`src/rtl/elevator_pkg.sv`:
```
// Shared types and direction codes for the SCAN elevator controller.
package elevator_pkg;

   typedef enum logic [1:0] {
      IDLE      = 2'b00,
      MOVE_UP   = 2'b01,
      MOVE_DOWN = 2'b10,
      DOOR_OPEN = 2'b11
   } state_t;

   localparam logic [1:0] DIR_IDLE = 2'b00;
   localparam logic [1:0] DIR_UP   = 2'b01;
   localparam logic [1:0] DIR_DOWN = 2'b10;

endpackage

```
`src/rtl/elevator_req_reg.sv`:
```
// Pending-call register with set/clear and above/below/here reduction
// relative to the current floor (live calls count as well as latched ones).
module elevator_req_reg
   import elevator_pkg::*;
#(
   parameter int  NUM_FLOORS = 3,
   localparam int FLOOR_W    = $clog2(NUM_FLOORS)
) (
   input  logic                  clk_i,
   input  logic                  rst_ni,
   input  logic [NUM_FLOORS-1:0] req_i,
   input  logic [NUM_FLOORS-1:0] clr_i,
   input  logic [FLOOR_W-1:0]    floor_i,
   output logic [NUM_FLOORS-1:0] pending_o,
   output logic [NUM_FLOORS-1:0] req_mask_o,
   output logic                  req_above_o,
   output logic                  req_below_o,
   output logic                  req_here_o
);

   logic [NUM_FLOORS-1:0] pending_q;
   logic [NUM_FLOORS-1:0] pending_d;
   logic [NUM_FLOORS-1:0] mask_s;

   // Latch new calls; a clear for the same floor wins.
   always_comb begin
      pending_d = (pending_q | req_i) & ~clr_i;
   end

   // Pending register.
   always_ff @(posedge clk_i or negedge rst_ni) begin
      if (!rst_ni) begin
         pending_q <= {NUM_FLOORS{1'b0}};
      end else begin
         pending_q <= pending_d;
      end
   end

   // Classify every call relative to the car position.
   always_comb begin
      mask_s      = pending_q | req_i;
      req_above_o = 1'b0;
      req_below_o = 1'b0;
      req_here_o  = 1'b0;
      for (int i = 0; i < NUM_FLOORS; i++) begin
         if (FLOOR_W'(i) > floor_i) begin
            req_above_o = req_above_o | mask_s[i];
         end else if (FLOOR_W'(i) < floor_i) begin
            req_below_o = req_below_o | mask_s[i];
         end else begin
            req_here_o = mask_s[i];
         end
      end
   end

   assign pending_o  = pending_q;
   assign req_mask_o = mask_s;

endmodule

```
`src/rtl/elevator_scan_ctrl.sv`:
```
// N-floor elevator controller serving latched calls with a SCAN policy,
// internal door dwell timer and shaft-sensor driven floor counter.
module elevator_scan_ctrl
   import elevator_pkg::*;
#(
   parameter int  NUM_FLOORS  = 3,
   parameter int  DOOR_CYCLES = 8,
   localparam int FLOOR_W     = $clog2(NUM_FLOORS)
) (
   input  logic                  clk,
   input  logic                  rst,
   input  logic [NUM_FLOORS-1:0] floor_req,
   input  logic                  elevator_arrived,
   input  logic                  door_hold,
   output logic [NUM_FLOORS-1:0] floor_led,
   output logic [FLOOR_W-1:0]    cur_floor,
   output logic [1:0]            elevator_direction,
   output logic                  door_open,
   output logic [NUM_FLOORS-1:0] pending
);

   localparam int                    TMR_W      = $clog2(DOOR_CYCLES + 1);
   localparam logic [TMR_W-1:0]      DOOR_LOAD  = TMR_W'(DOOR_CYCLES - 1);
   localparam logic [FLOOR_W-1:0]    TOP_FLOOR  = FLOOR_W'(NUM_FLOORS - 1);
   localparam logic [FLOOR_W-1:0]    BOT_FLOOR  = {FLOOR_W{1'b0}};
   localparam logic [NUM_FLOORS-1:0] FLOOR_ONE  = NUM_FLOORS'(1);

   state_t                state_q, state_d;
   logic [FLOOR_W-1:0]    floor_q, floor_d;
   logic [TMR_W-1:0]      timer_q, timer_d;
   logic                  last_up_q, last_up_d;
   logic [NUM_FLOORS-1:0] clr_s;
   logic [NUM_FLOORS-1:0] req_mask_s;
   logic                  req_above_s, req_below_s, req_here_s;
   logic [FLOOR_W-1:0]    floor_up_s, floor_dn_s;

   elevator_req_reg #(
      .NUM_FLOORS (NUM_FLOORS)
   ) u_req_reg (
      .clk_i       (clk),
      .rst_ni      (rst),
      .req_i       (floor_req),
      .clr_i       (clr_s),
      .floor_i     (floor_q),
      .pending_o   (pending),
      .req_mask_o  (req_mask_s),
      .req_above_o (req_above_s),
      .req_below_o (req_below_s),
      .req_here_o  (req_here_s)
   );

   assign floor_up_s = floor_q + FLOOR_W'(1);
   assign floor_dn_s = floor_q - FLOOR_W'(1);

   // State, floor counter, dwell timer and sweep memory.
   always_ff @(posedge clk or negedge rst) begin
      if (!rst) begin
         state_q   <= IDLE;
         floor_q   <= BOT_FLOOR;
         timer_q   <= {TMR_W{1'b0}};
         last_up_q <= 1'b1;
      end else begin
         state_q   <= state_d;
         floor_q   <= floor_d;
         timer_q   <= timer_d;
         last_up_q <= last_up_d;
      end
   end

   // SCAN decisions; a stop clears its call on the same edge it is taken.
   always_comb begin
      state_d   = state_q;
      floor_d   = floor_q;
      timer_d   = timer_q;
      last_up_d = last_up_q;
      clr_s     = {NUM_FLOORS{1'b0}};
      case (state_q)
         IDLE: begin
            if (req_here_s) begin
               state_d = DOOR_OPEN;
               timer_d = DOOR_LOAD;
               clr_s   = FLOOR_ONE << floor_q;
            end else if (req_above_s && req_below_s) begin
               state_d = last_up_q ? MOVE_UP : MOVE_DOWN;
            end else if (req_above_s) begin
               state_d   = MOVE_UP;
               last_up_d = 1'b1;
            end else if (req_below_s) begin
               state_d   = MOVE_DOWN;
               last_up_d = 1'b0;
            end else begin
               state_d = IDLE;
            end
         end
         MOVE_UP: begin
            last_up_d = 1'b1;
            if (elevator_arrived && (floor_q != TOP_FLOOR)) begin
               floor_d = floor_up_s;
               if (req_mask_s[floor_up_s]) begin
                  state_d = DOOR_OPEN;
                  timer_d = DOOR_LOAD;
                  clr_s   = FLOOR_ONE << floor_up_s;
               end else begin
                  state_d = MOVE_UP;
               end
            end else begin
               state_d = MOVE_UP;
            end
         end
         MOVE_DOWN: begin
            last_up_d = 1'b0;
            if (elevator_arrived && (floor_q != BOT_FLOOR)) begin
               floor_d = floor_dn_s;
               if (req_mask_s[floor_dn_s]) begin
                  state_d = DOOR_OPEN;
                  timer_d = DOOR_LOAD;
                  clr_s   = FLOOR_ONE << floor_dn_s;
               end else begin
                  state_d = MOVE_DOWN;
               end
            end else begin
               state_d = MOVE_DOWN;
            end
         end
         DOOR_OPEN: begin
            // A call for the open floor only extends the dwell.
            clr_s = FLOOR_ONE << floor_q;
            if (door_hold || req_here_s) begin
               timer_d = DOOR_LOAD;
            end else if (timer_q != {TMR_W{1'b0}}) begin
               timer_d = timer_q - TMR_W'(1);
            end else if (last_up_q ? req_above_s : req_below_s) begin
               state_d = last_up_q ? MOVE_UP : MOVE_DOWN;
            end else if (last_up_q ? req_below_s : req_above_s) begin
               state_d   = last_up_q ? MOVE_DOWN : MOVE_UP;
               last_up_d = ~last_up_q;
            end else begin
               state_d = IDLE;
            end
         end
         default: begin
            state_d = IDLE;
         end
      endcase
   end

   // Moore output decode.
   always_comb begin
      floor_led          = FLOOR_ONE << floor_q;
      cur_floor          = floor_q;
      door_open          = 1'b0;
      elevator_direction = DIR_IDLE;
      case (state_q)
         MOVE_UP:   elevator_direction = DIR_UP;
         MOVE_DOWN: elevator_direction = DIR_DOWN;
         DOOR_OPEN: door_open = 1'b1;
         IDLE:      elevator_direction = DIR_IDLE;
         default:   elevator_direction = DIR_IDLE;
      endcase
   end

endmodule

```
`config.mk`:
```
export PLATFORM = asap7
export DESIGN_NAME = elevator_scan_ctrl
export DESIGN_NICKNAME = d
export VERILOG_FILES = /design/src/rtl/elevator_pkg.sv /design/src/rtl/elevator_req_reg.sv /design/src/rtl/elevator_scan_ctrl.sv
export SDC_FILE = /design/constraint.sdc
export NUM_CORES = 1
export LEC_CHECK = 0
export ABC_AREA = 0
export CAP_MARGIN = 30
export CORE_ASPECT_RATIO = 1.4
export CORE_MARGIN = 1
export CORE_UTILIZATION = 37
export CORNER = TC
export DETAILED_ROUTE_END_ITERATION = 6
export DONT_BUFFER_PORTS = 1
export GPL_TIMING_DRIVEN = 1
export RECOVER_POWER = 50
export SYNTH_ARGS = -nofsm -noshare
export SYNTH_HDL_FRONTEND = slang
export SYNTH_SLANG_ARGS = --single-unit
```
`constraint.sdc`:
```
# times in ps, capacitances in fF
create_clock -name clk -period 680 [get_ports clk]
set_clock_uncertainty 15 [all_clocks]
set_input_delay 136 -clock clk [delete_from_list [all_inputs] [get_ports clk]]
set_output_delay 136 -clock clk [all_outputs]
set_load 1 [all_outputs]
```
==> results.yml, run 1 <==
pwr:
  p_total_w: 0.0000305
  peakVddDrop_mv: 0.790
  power.density_nw_per_um2: 1830
  leakagePower_nw: 13.8
clock_tree:
  cts_sinks: 12
  root_buffer: "BUFx2"
  cts_tree: "built"
  cts_hold_repair.buffers: 0
  clock_latency_ps: 41
  post-cts-setup-buffers: 0
  cts_buffers: 3
  cts_max_level: 1
  cts_resized: 0
  clock_tree.buffer_depth: 2
  clkSlewWorstSetupHoldPaths_ps: 21
outcome:
  status: "completed"
timing:
  worst_slack_ps: 280
  finalSetupViolations: 0
  fin_crit_ps: 400
  tns_ps: 0
  finalHoldViolations: 0
  worst_pin_slew_ps: 114
  finalCritPeriodShare: 0.588
  drv_slew: 0
  clock.fmax_mhz: 2500
  fin_hold_ws_ps: 48.0
  maxSlewHeadroom: 0.644
  rsz0062_at_grt: "false"
critical_path:
  cp_max_fo: 10
  cp.required_ps: 529
  startpoint_type: "flip-flop"
  r2r-end: "timer_q[3]$_DFFE_PN0P_"
  critPathArrivalTime_ps: 249
  crit_path_end_kind: "output port"
  reg2reg_slack_ps: 309
  rr_startpoint: "cur_floor[1]$_DFFE_PN0P_"
  crit_type: "flip-flop to output port"
  rr_worst_depth: 6
detailed_routing:
  wire_per_inst_um: 1.66
  dr.pass1.iters: 3
  drc: 0
  num_vias: 1046
  viasPerCell: 5.84
  routed_wl_um: 297
  drtAntennaViolNets: 0
  drt_iter0_markers: 18
layout:
  layout_common_cells: "INVx1, NAND2x1, DFFASRHQNx1, TIEHIx1, OR3x1"
  layout_commonest_cell: "INVx1"
  antenna_cells: 0
  nets: 134
  layout-drive-gt1-share: 0.248
  syn_to_final_growth_pct: 10.4
  post-route-util: 0.427
job:
  drv_cap: 0
placed_design:
  pre_cts_slack_ps: 310
  hpwl_um: 232
  gp_congestion: 0.495
  port_buffers: 0
global_routing:
  grt_usage: 0.0546
  grt_pass1_vias: 996
  overflow: 0
  grt_max_degree: 13
  grt_pass1_wl_um: 473
synth:
  yosys_warnings: 1
  synth_fa_ha_area_frac: 0.00870
  synth-xor-area-share: 0.0213
  synth_comb_area_leader: "compound AO/OA/AOI/OAI gates"
  synthCells: 117
  synthSimpleGateAreaFrac: 0.254
  ys_seq_area_frac: 0.302
  synthesis.area_sq_um: 15.1
  synth_cell_types: 33
  synth_compound_area_frac: 0.318
  synth_ff_type: "DFFASRHQNx1"
  ys_ff_latch: 12
  avgSynthCellArea_sq_um: 0.129
  synthArstFlopShare: 1.00
floorplanning:
  start_util: 0.387
  die_area_sq_um: 70.6
  io_pins: 18
  die_x_um: 7.39
  rows: 27
  coreArea_sq_um: 39.0
  die_h_um: 9.55
min_path:
  min_path_type: "input pin to async pin"
## where the power goes
part	total [W]	internal (W)	switching (W)	leakage [nW]
clock	0.0000113	0.00000457	0.00000676	0.205
sequential	0.0000167	0.0000164	0.000000312	2.28
combinational	0.00000249	0.000000909	0.00000157	11.3
total	0.0000305	0.0000219	0.00000865	13.8
## layout make-up
| cell class | count | area, sq um |
|---|---|---|
| clock buffers | 3 | 0.219 |
| well taps | 54 | 1.57 |
| fillers | 221 | 22.3 |
| tie cells | 12 | 0.525 |
| inverters | 15 | 0.700 |
| multi-input cells | 83 | 9.08 |
| flip-flops and latches | 12 | 4.55 |
## per-layer routing
layer | part of all wire | GRT usage | wire (um) | up-vias
M7 | 0 | 0 | 0 | -
M6 | 0 | 0 | 0 | 0
M5 | 0.030 | 0.0210 | 9 | 0
M4 | 0.091 | 0.0242 | 27 | 11
M3 | 0.52 | 0.108 | 153 | 43
M2 | 0.35 | 0.114 | 105 | 582
M1 | - | - | - | 410
## cells in the mapped netlist, types with 2 or more instances
| master | count | share of area |
|---|---|---|
| INVx1 | 14 | 0.041 |
| DFFASRHQNx1 | 12 | 0.30 |
| NAND2x1 | 12 | 0.070 |
| OR3x1 | 10 | 0.058 |
| AOI21x1 | 9 | 0.070 |
| AND2x2 | 7 | 0.041 |
| AO21x1 | 6 | 0.035 |
| AND3x1 | 4 | 0.023 |
| BUFx2 | 4 | 0.019 |
| NOR2x1 | 4 | 0.023 |
| OA211x2 | 4 | 0.031 |
| AOI221x1 | 3 | 0.041 |
| OA21x2 | 3 | 0.020 |
| OAI21x1 | 3 | 0.023 |
| AND2x4 | 2 | 0.019 |
| AO21x2 | 2 | 0.014 |
| XNOR2x2 | 2 | 0.021 |
## registers in the layout, summed over array words and instances, names as in the netlist
name	cells
u_req_reg.pending_o	3
state_q	2
last_up_q	1
timer_q	4
cur_floor	2
## worst max-delay path by stage
stage,from,endpoint,slack [ps]
global placement,cur_floor[1]$_DFFE_PN0P_,timer_q[3]$_DFFE_PN0P_,315
global route,state_q[0]$_DFFE_PN0P_,elevator_direction[0],267
floorplan,floor_req[1],timer_q[3]$_DFFE_PN0P_,352
CTS,state_q[0]$_DFFE_PN0P_,elevator_direction[0],280
detailed placement,cur_floor[1]$_DFFE_PN0P_,timer_q[3]$_DFFE_PN0P_,310
finish,state_q[0]$_DFFE_PN0P_,elevator_direction[0],280
## per-stage QoR
stage | std cells | area (sq um)
6_report | 179 | 16.7
5_1_grt | 179 | 16.7
3_3_place_gp | 176 | 16.4
3_5_place_dp | 176 | 16.4
2_1_floorplan | 128 | 15.6
4_1_cts | 179 | 16.7
## worst max-delay path, cell delays in order (launching register included)
cell and delay, ps:
DFFASRHQNx1 98, INVx1 40, NAND2x1 43, INVx1 24
## kinds of logic after synthesis
| group | count (synthesis) |
|---|---|
| fa+ha+maj | 1 |
| flops | 12 |
| other cells | 1 |
| simple gates | 42 |
| xor+xnor | 2 |
| buf+inv | 21 |
| compound gates | 38 |
(Power assumes the default switching activity.)
==> inputs of run 2 (changes only) <==
==> constraint.sdc (replaced) <==
# times in ps, capacitances in fF
create_clock -name clk -period 340 [get_ports clk]
set_clock_uncertainty 15 [all_clocks]
set_input_delay 68 -clock clk [delete_from_list [all_inputs] [get_ports clk]]
set_output_delay 68 -clock clk [all_outputs]
set_load 1 [all_outputs]
==> results.yml, run 2 (synthesis results as in run 1) <==
outcome:
  status: "completed"
critical_path:
  crit_type: "flip-flop to flip-flop"
  cp_max_fo: 6
  crit_chain: "AND2x4 -> OA21x2 -> AO221x2 -> OR4x2 -> NOR2x1 -> OA21x2"
  cp_slowest_stage_delay_ps: 91
  cp.required_ps: 350
  crit_path_end_kind: "flip-flop"
  cpMaxStageDelayCell: "DFFASRHQNx1"
  cp_num_buf_inv: 0
  reg2reg_slack_ps: 20
  cp_top_family: "simple AND/OR/NAND/NOR gates"
  cp_common_cell: "OA21x2"
  startpoint_type: "flip-flop"
  critPathArrivalTime_ps: 330
timing:
  finalSetupViolations: 0
  clock.fmax_mhz: 3120
  worst_pin_slew_ps: 75.0
  tns_ps: 0
  maxSlewHeadroom: 0.766
  finalHoldViolations: 0
  drv_slew: 0
  finalCritPeriodShare: 0.941
  fin_crit_ps: 320
  rsz0062_at_grt: "false"
layout:
  layout-drive-gt1-share: 0.293
  fill_cells: 210
  syn_to_final_growth_pct: 15.4
  nets: 141
  regMostFlops: "timer_q"
  antenna_cells: 0
  stdcell_area_sq_um: 17.4
  layout_commonest_cell: "INVx1"
  layout_common_cells: "INVx1, NAND2x1, DFFASRHQNx1, TIEHIx1, OR3x1"
  largest_reg_flops: 4
detailed_routing:
  num_vias: 1151
  routed_wl_um: 327
  drc: 0
  drt_iter0_markers: 15
  wire_per_inst_um: 1.75
  dr.pass1.iters: 2
  viasPerCell: 6.16
  drtAntennaViolNets: 0
floorplanning:
  die_h_um: 9.55
  die_area_sq_um: 70.6
  io_pins: 18
  coreArea_sq_um: 39.0
  die_x_um: 7.39
  rows: 27
  start_util: 0.387
placed_design:
  gp_congestion: 0.512
  place_area_sq_um: 16.9
  hpwl_um: 254
  port_buffers: 0
global_routing:
  grt_pass1_vias: 1094
  overflow: 0
  grt_usage: 0.0608
  grt_max_degree: 13
  grt_pass1_wl_um: 522
clock_tree:
  cts_resized: 0
  clkSlewWorstSetupHoldPaths_ps: 25
  post-cts-setup-buffers: 0
  clock_tree.buffer_depth: 2
  cts_max_level: 1
  cts_tree: "built"
  cts_buffers: 3
  cts_sinks: 12
  root_buffer: "BUFx2"
  clock_latency_ps: 42
pwr:
  power.density_nw_per_um2: 4220
  leakagePower_nw: 15.1
  peakVddDrop_mv: 1.61
min_path:
  min_path_type: "input pin to async pin"
job:
  drv_cap: 0
==> run 2: cell types whose count changed in the layout (fill, tap and decap cells not counted) <==
| cell | delta |
|---|---|
| BUFx3 | +4 |
| BUFx8 | +1 |
| BUFx2 | +3 |
==> run 2: per-layer routing <==
metal	global-route usage	wire, um	vias up
M7	0	0	-
M6	0	0	0
M5	0.0216	10	0
M4	0.0211	29	13
M3	0.130	177	63
M2	0.121	110	650
M1	-	-	425
==> run 2: worst paths after layout <==
path	start	cells after the start	endpoint
worst min-delay path	rst	1	u_req_reg.pending_o[0]$_DFF_PN0_
worst min register to register	timer_q[2]$_DFFE_PN0P_	1	timer_q[2]$_DFFE_PN0P_
worst max-delay path	cur_floor[0]$_DFFE_PN0P_	6	timer_q[3]$_DFFE_PN0P_
worst max register to register	cur_floor[0]$_DFFE_PN0P_	6	timer_q[3]$_DFFE_PN0P_
max in group asynchronous	rst	1	last_up_q$_DFFE_PN1P_
min in group clk	elevator_arrived	2	cur_floor[0]$_DFFE_PN0P_
==> run 2: cell type report <==
class / instances / area [sq um] / share of cell area
multi-input cells: 83 / 9.08 / 0.522
flip-flops and latches: 12 / 4.55 / 0.262
well taps: 54 / 1.57 / 0.0905
inverters: 15 / 0.700 / 0.0402
repair buffers: 7 / 0.569 / 0.0327
tie cells: 12 / 0.525 / 0.0302
clock buffers: 4 / 0.394 / 0.0226
==> run 2: timing repair <==
item                                    in CTS  in global routing
endpoints found under the setup margin       0                  0
hold endpoints to repair                    12                  1
hold buffers                                 1                  1
==> run 2: report_power, final <==
part           internal [W]    total, W  switching [W]
Combinational    0.00000215  0.00000630     0.00000414
Sequential        0.0000327   0.0000333    0.000000626
Clock             0.0000188   0.0000338      0.0000150
==> run 2: per-stage QoR <==
| stage | hold WS (ps) | cells | util | total power (W) | setup WS [ps] |
|---|---|---|---|---|---|
| after floorplan | 26.3 | 128 | - | 0.0000397 | 43.4 |
| after CTS | 1.21 | 186 | 0.445 | 0.0000738 | 21.5 |
| after global routing | 9.25 | 187 | 0.446 | 0.0000753 | 16.5 |
| after global placement | 27.3 | 181 | 0.433 | 0.0000394 | 31.2 |
| final | 8.76 | 187 | 0.446 | 0.0000734 | 19.9 |
| after detailed placement | 27.3 | 181 | 0.433 | 0.0000395 | 26.9 |
==> inputs of run 3 (changes only) <==
--- a/config.mk
+++ b/config.mk
@@ -7,7 +7,6 @@
 export LEC_CHECK = 0
 export ABC_AREA = 0
 export CAP_MARGIN = 30
-export CORE_ASPECT_RATIO = 1.4
 export CORE_MARGIN = 1
 export CORE_UTILIZATION = 37
 export CORNER = TC
==> results.yml, run 3 (synthesis results as in run 1) <==
critical_path:
  cp_max_fo: 9
  startpoint_type: "flip-flop"
  cp_common_cell: "INVx1"
  crit_chain: "INVx1 -> NAND2x1 -> INVx1"
  cp_slowest_stage_delay_ps: 93
  critPathArrivalTime_ps: 234
  crit_type: "flip-flop to output port"
  cpMaxStageDelayCell: "DFFASRHQNx1"
  cp.required_ps: 257
  crit_path_end_kind: "output port"
clock_tree:
  cts_tree: "built"
  cts_max_level: 1
  clkSlewWorstSetupHoldPaths_ps: 24
  clock_latency_ps: 42
  cts_sinks: 12
  root_buffer: "BUFx2"
  post-cts-setup-buffers: 0
  cts_buffers: 3
  clock_tree.buffer_depth: 2
timing:
  fin_crit_ps: 317
  tns_ps: 0
  clock.fmax_mhz: 3150
  finalHoldViolations: 0
  finalSetupViolations: 0
  maxSlewHeadroom: 0.742
  finalCritPeriodShare: 0.933
  worst_pin_slew_ps: 82.6
  drv_slew: 0
  rsz0062_at_grt: "false"
floorplanning:
  die_area_sq_um: 70.3
  start_util: 0.384
  die_h_um: 8.38
  io_pins: 18
  die_x_um: 8.38
  rows: 23
  coreArea_sq_um: 39.2
detailed_routing:
  wire_per_inst_um: 1.66
  routed_wl_um: 293
  m2Wirelength_um: 102
  drt_iter0_markers: 6
  viasPerCell: 6.40
  num_vias: 1133
  m4_length_um: 43
  drtAntennaViolNets: 0
  wl_m3_um: 136
  drc: 0
  dr.pass1.iters: 2
layout:
  stdcell_area_sq_um: 17.0
  layout_commonest_cell: "INVx1"
  largest_reg_flops: 4
  multiInputGateArea_sq_um: 9.08
  layout.area.seq_sq_um: 4.55
  antenna_cells: 0
  regMostFlops: "timer_q"
  fill_cells: 204
  layout-drive-gt1-share: 0.275
  layout_common_cells: "INVx1, NAND2x1, DFFASRHQNx1, TIEHIx1, OR3x1"
  nets: 139
  syn_to_final_growth_pct: 12.6
outcome:
  status: "completed"
placed_design:
  hpwl_um: 239
  place_area_sq_um: 16.5
  gp_congestion: 0.503
  port_buffers: 0
min_path:
  min_path_type: "input pin to flip-flop"
global_routing:
  grt_usage: 0.0557
  grt_pass1_wl_um: 475
  grt_pass1_vias: 1053
  grt_max_degree: 13
  overflow: 0
pwr:
  power.density_nw_per_um2: 4260
  seqPwrFrac: 0.461
  peakVddDrop_mv: 1.35
  p_int_w: 0.0000535
  leakagePower_nw: 14.7
  switchingPower_w: 0.0000187
  pwr-share-clk: 0.456
  pwr-share-comb: 0.083
  switching_share: 0.259
job:
  drv_cap: 0
run 3: cell types whose count changed in the layout (fill, tap and decap cells not counted):
cell / change
INVx1: +1
INVx4: -1
BUFx2: -2
run 3: cell type report:
type / count / area share
repair buffers: 5 / 0.0249
well taps: 46 / 0.0790
tie cells: 12 / 0.0309
multi-input cells: 83 / 0.535
clock buffers: 4 / 0.0232
inverters: 15 / 0.0387
flip-flops and latches: 12 / 0.268
run 3: power groups by stage:
stage | Combinational (W) | Sequential (W) | Clock (W)
floorplan | 0.00000536 | 0.0000343 | 0
global placement | 0.00000494 | 0.0000344 | 0
detailed placement | 0.00000497 | 0.0000344 | 0
CTS | 0.00000597 | 0.0000333 | 0.0000336
global route | 0.00000640 | 0.0000333 | 0.0000347
finish | 0.00000598 | 0.0000333 | 0.0000329
run 3: timing repair:
action                                 CTS  global route
hold buffers                             1             0
endpoints found under the hold margin   12             0
resized for setup                        0             0
setup endpoints to repair                0             0
run 3: final timing paths:
kind | endpoint | slack [ps] | depth (start not counted) | startpoint
hold reg to reg | timer_q[2]$_DFFE_PN0P_ | 49 | 1 | timer_q[2]$_DFFE_PN0P_
setup reg to reg | timer_q[3]$_DFFE_PN0P_ | 23 | 6 | cur_floor[0]$_DFFE_PN0P_
max in group asynchronous | last_up_q$_DFFE_PN1P_ | 264 | 1 | rst
hold / removal | cur_floor[0]$_DFFE_PN0P_ | 4 | 1 | elevator_arrived
setup / recovery | elevator_direction[1] | 23 | 3 | state_q[1]$_DFFE_PN0P_
min in group asynchronous | u_req_reg.pending_o[0]$_DFF_PN0_ | 8 | 1 | rst
run 3: metal layers:
layer	track usage	up-vias	share of wire
M1	-	421	-
M2	0.119	610	0.35
M3	0.108	89	0.46
M4	0.0306	13	0.15
M5	0.0170	0	0.034
M6	0	0	0
M7	0	-	0
run 3: stage by stage:
step           std cells  hold slack [ps]  worst slack [ps]  total power, W  utilization
2_1_floorplan        128             26.3              43.4       0.0000397            -
3_3_place_gp         172             28.1              38.5       0.0000393        0.422
3_5_place_dp         172             28.0              36.3       0.0000394        0.422
4_1_cts              177             2.57              23.4       0.0000729        0.434
5_1_grt              177             1.28              13.7       0.0000744        0.433
6_report             177             3.67              22.7       0.0000722        0.433
run 3: worst max-delay path: cells and delay by family (launching register included):
kind,cells,cell delay [ps]
flops,1,93
buf+inv,2,53
simple gates,1,44
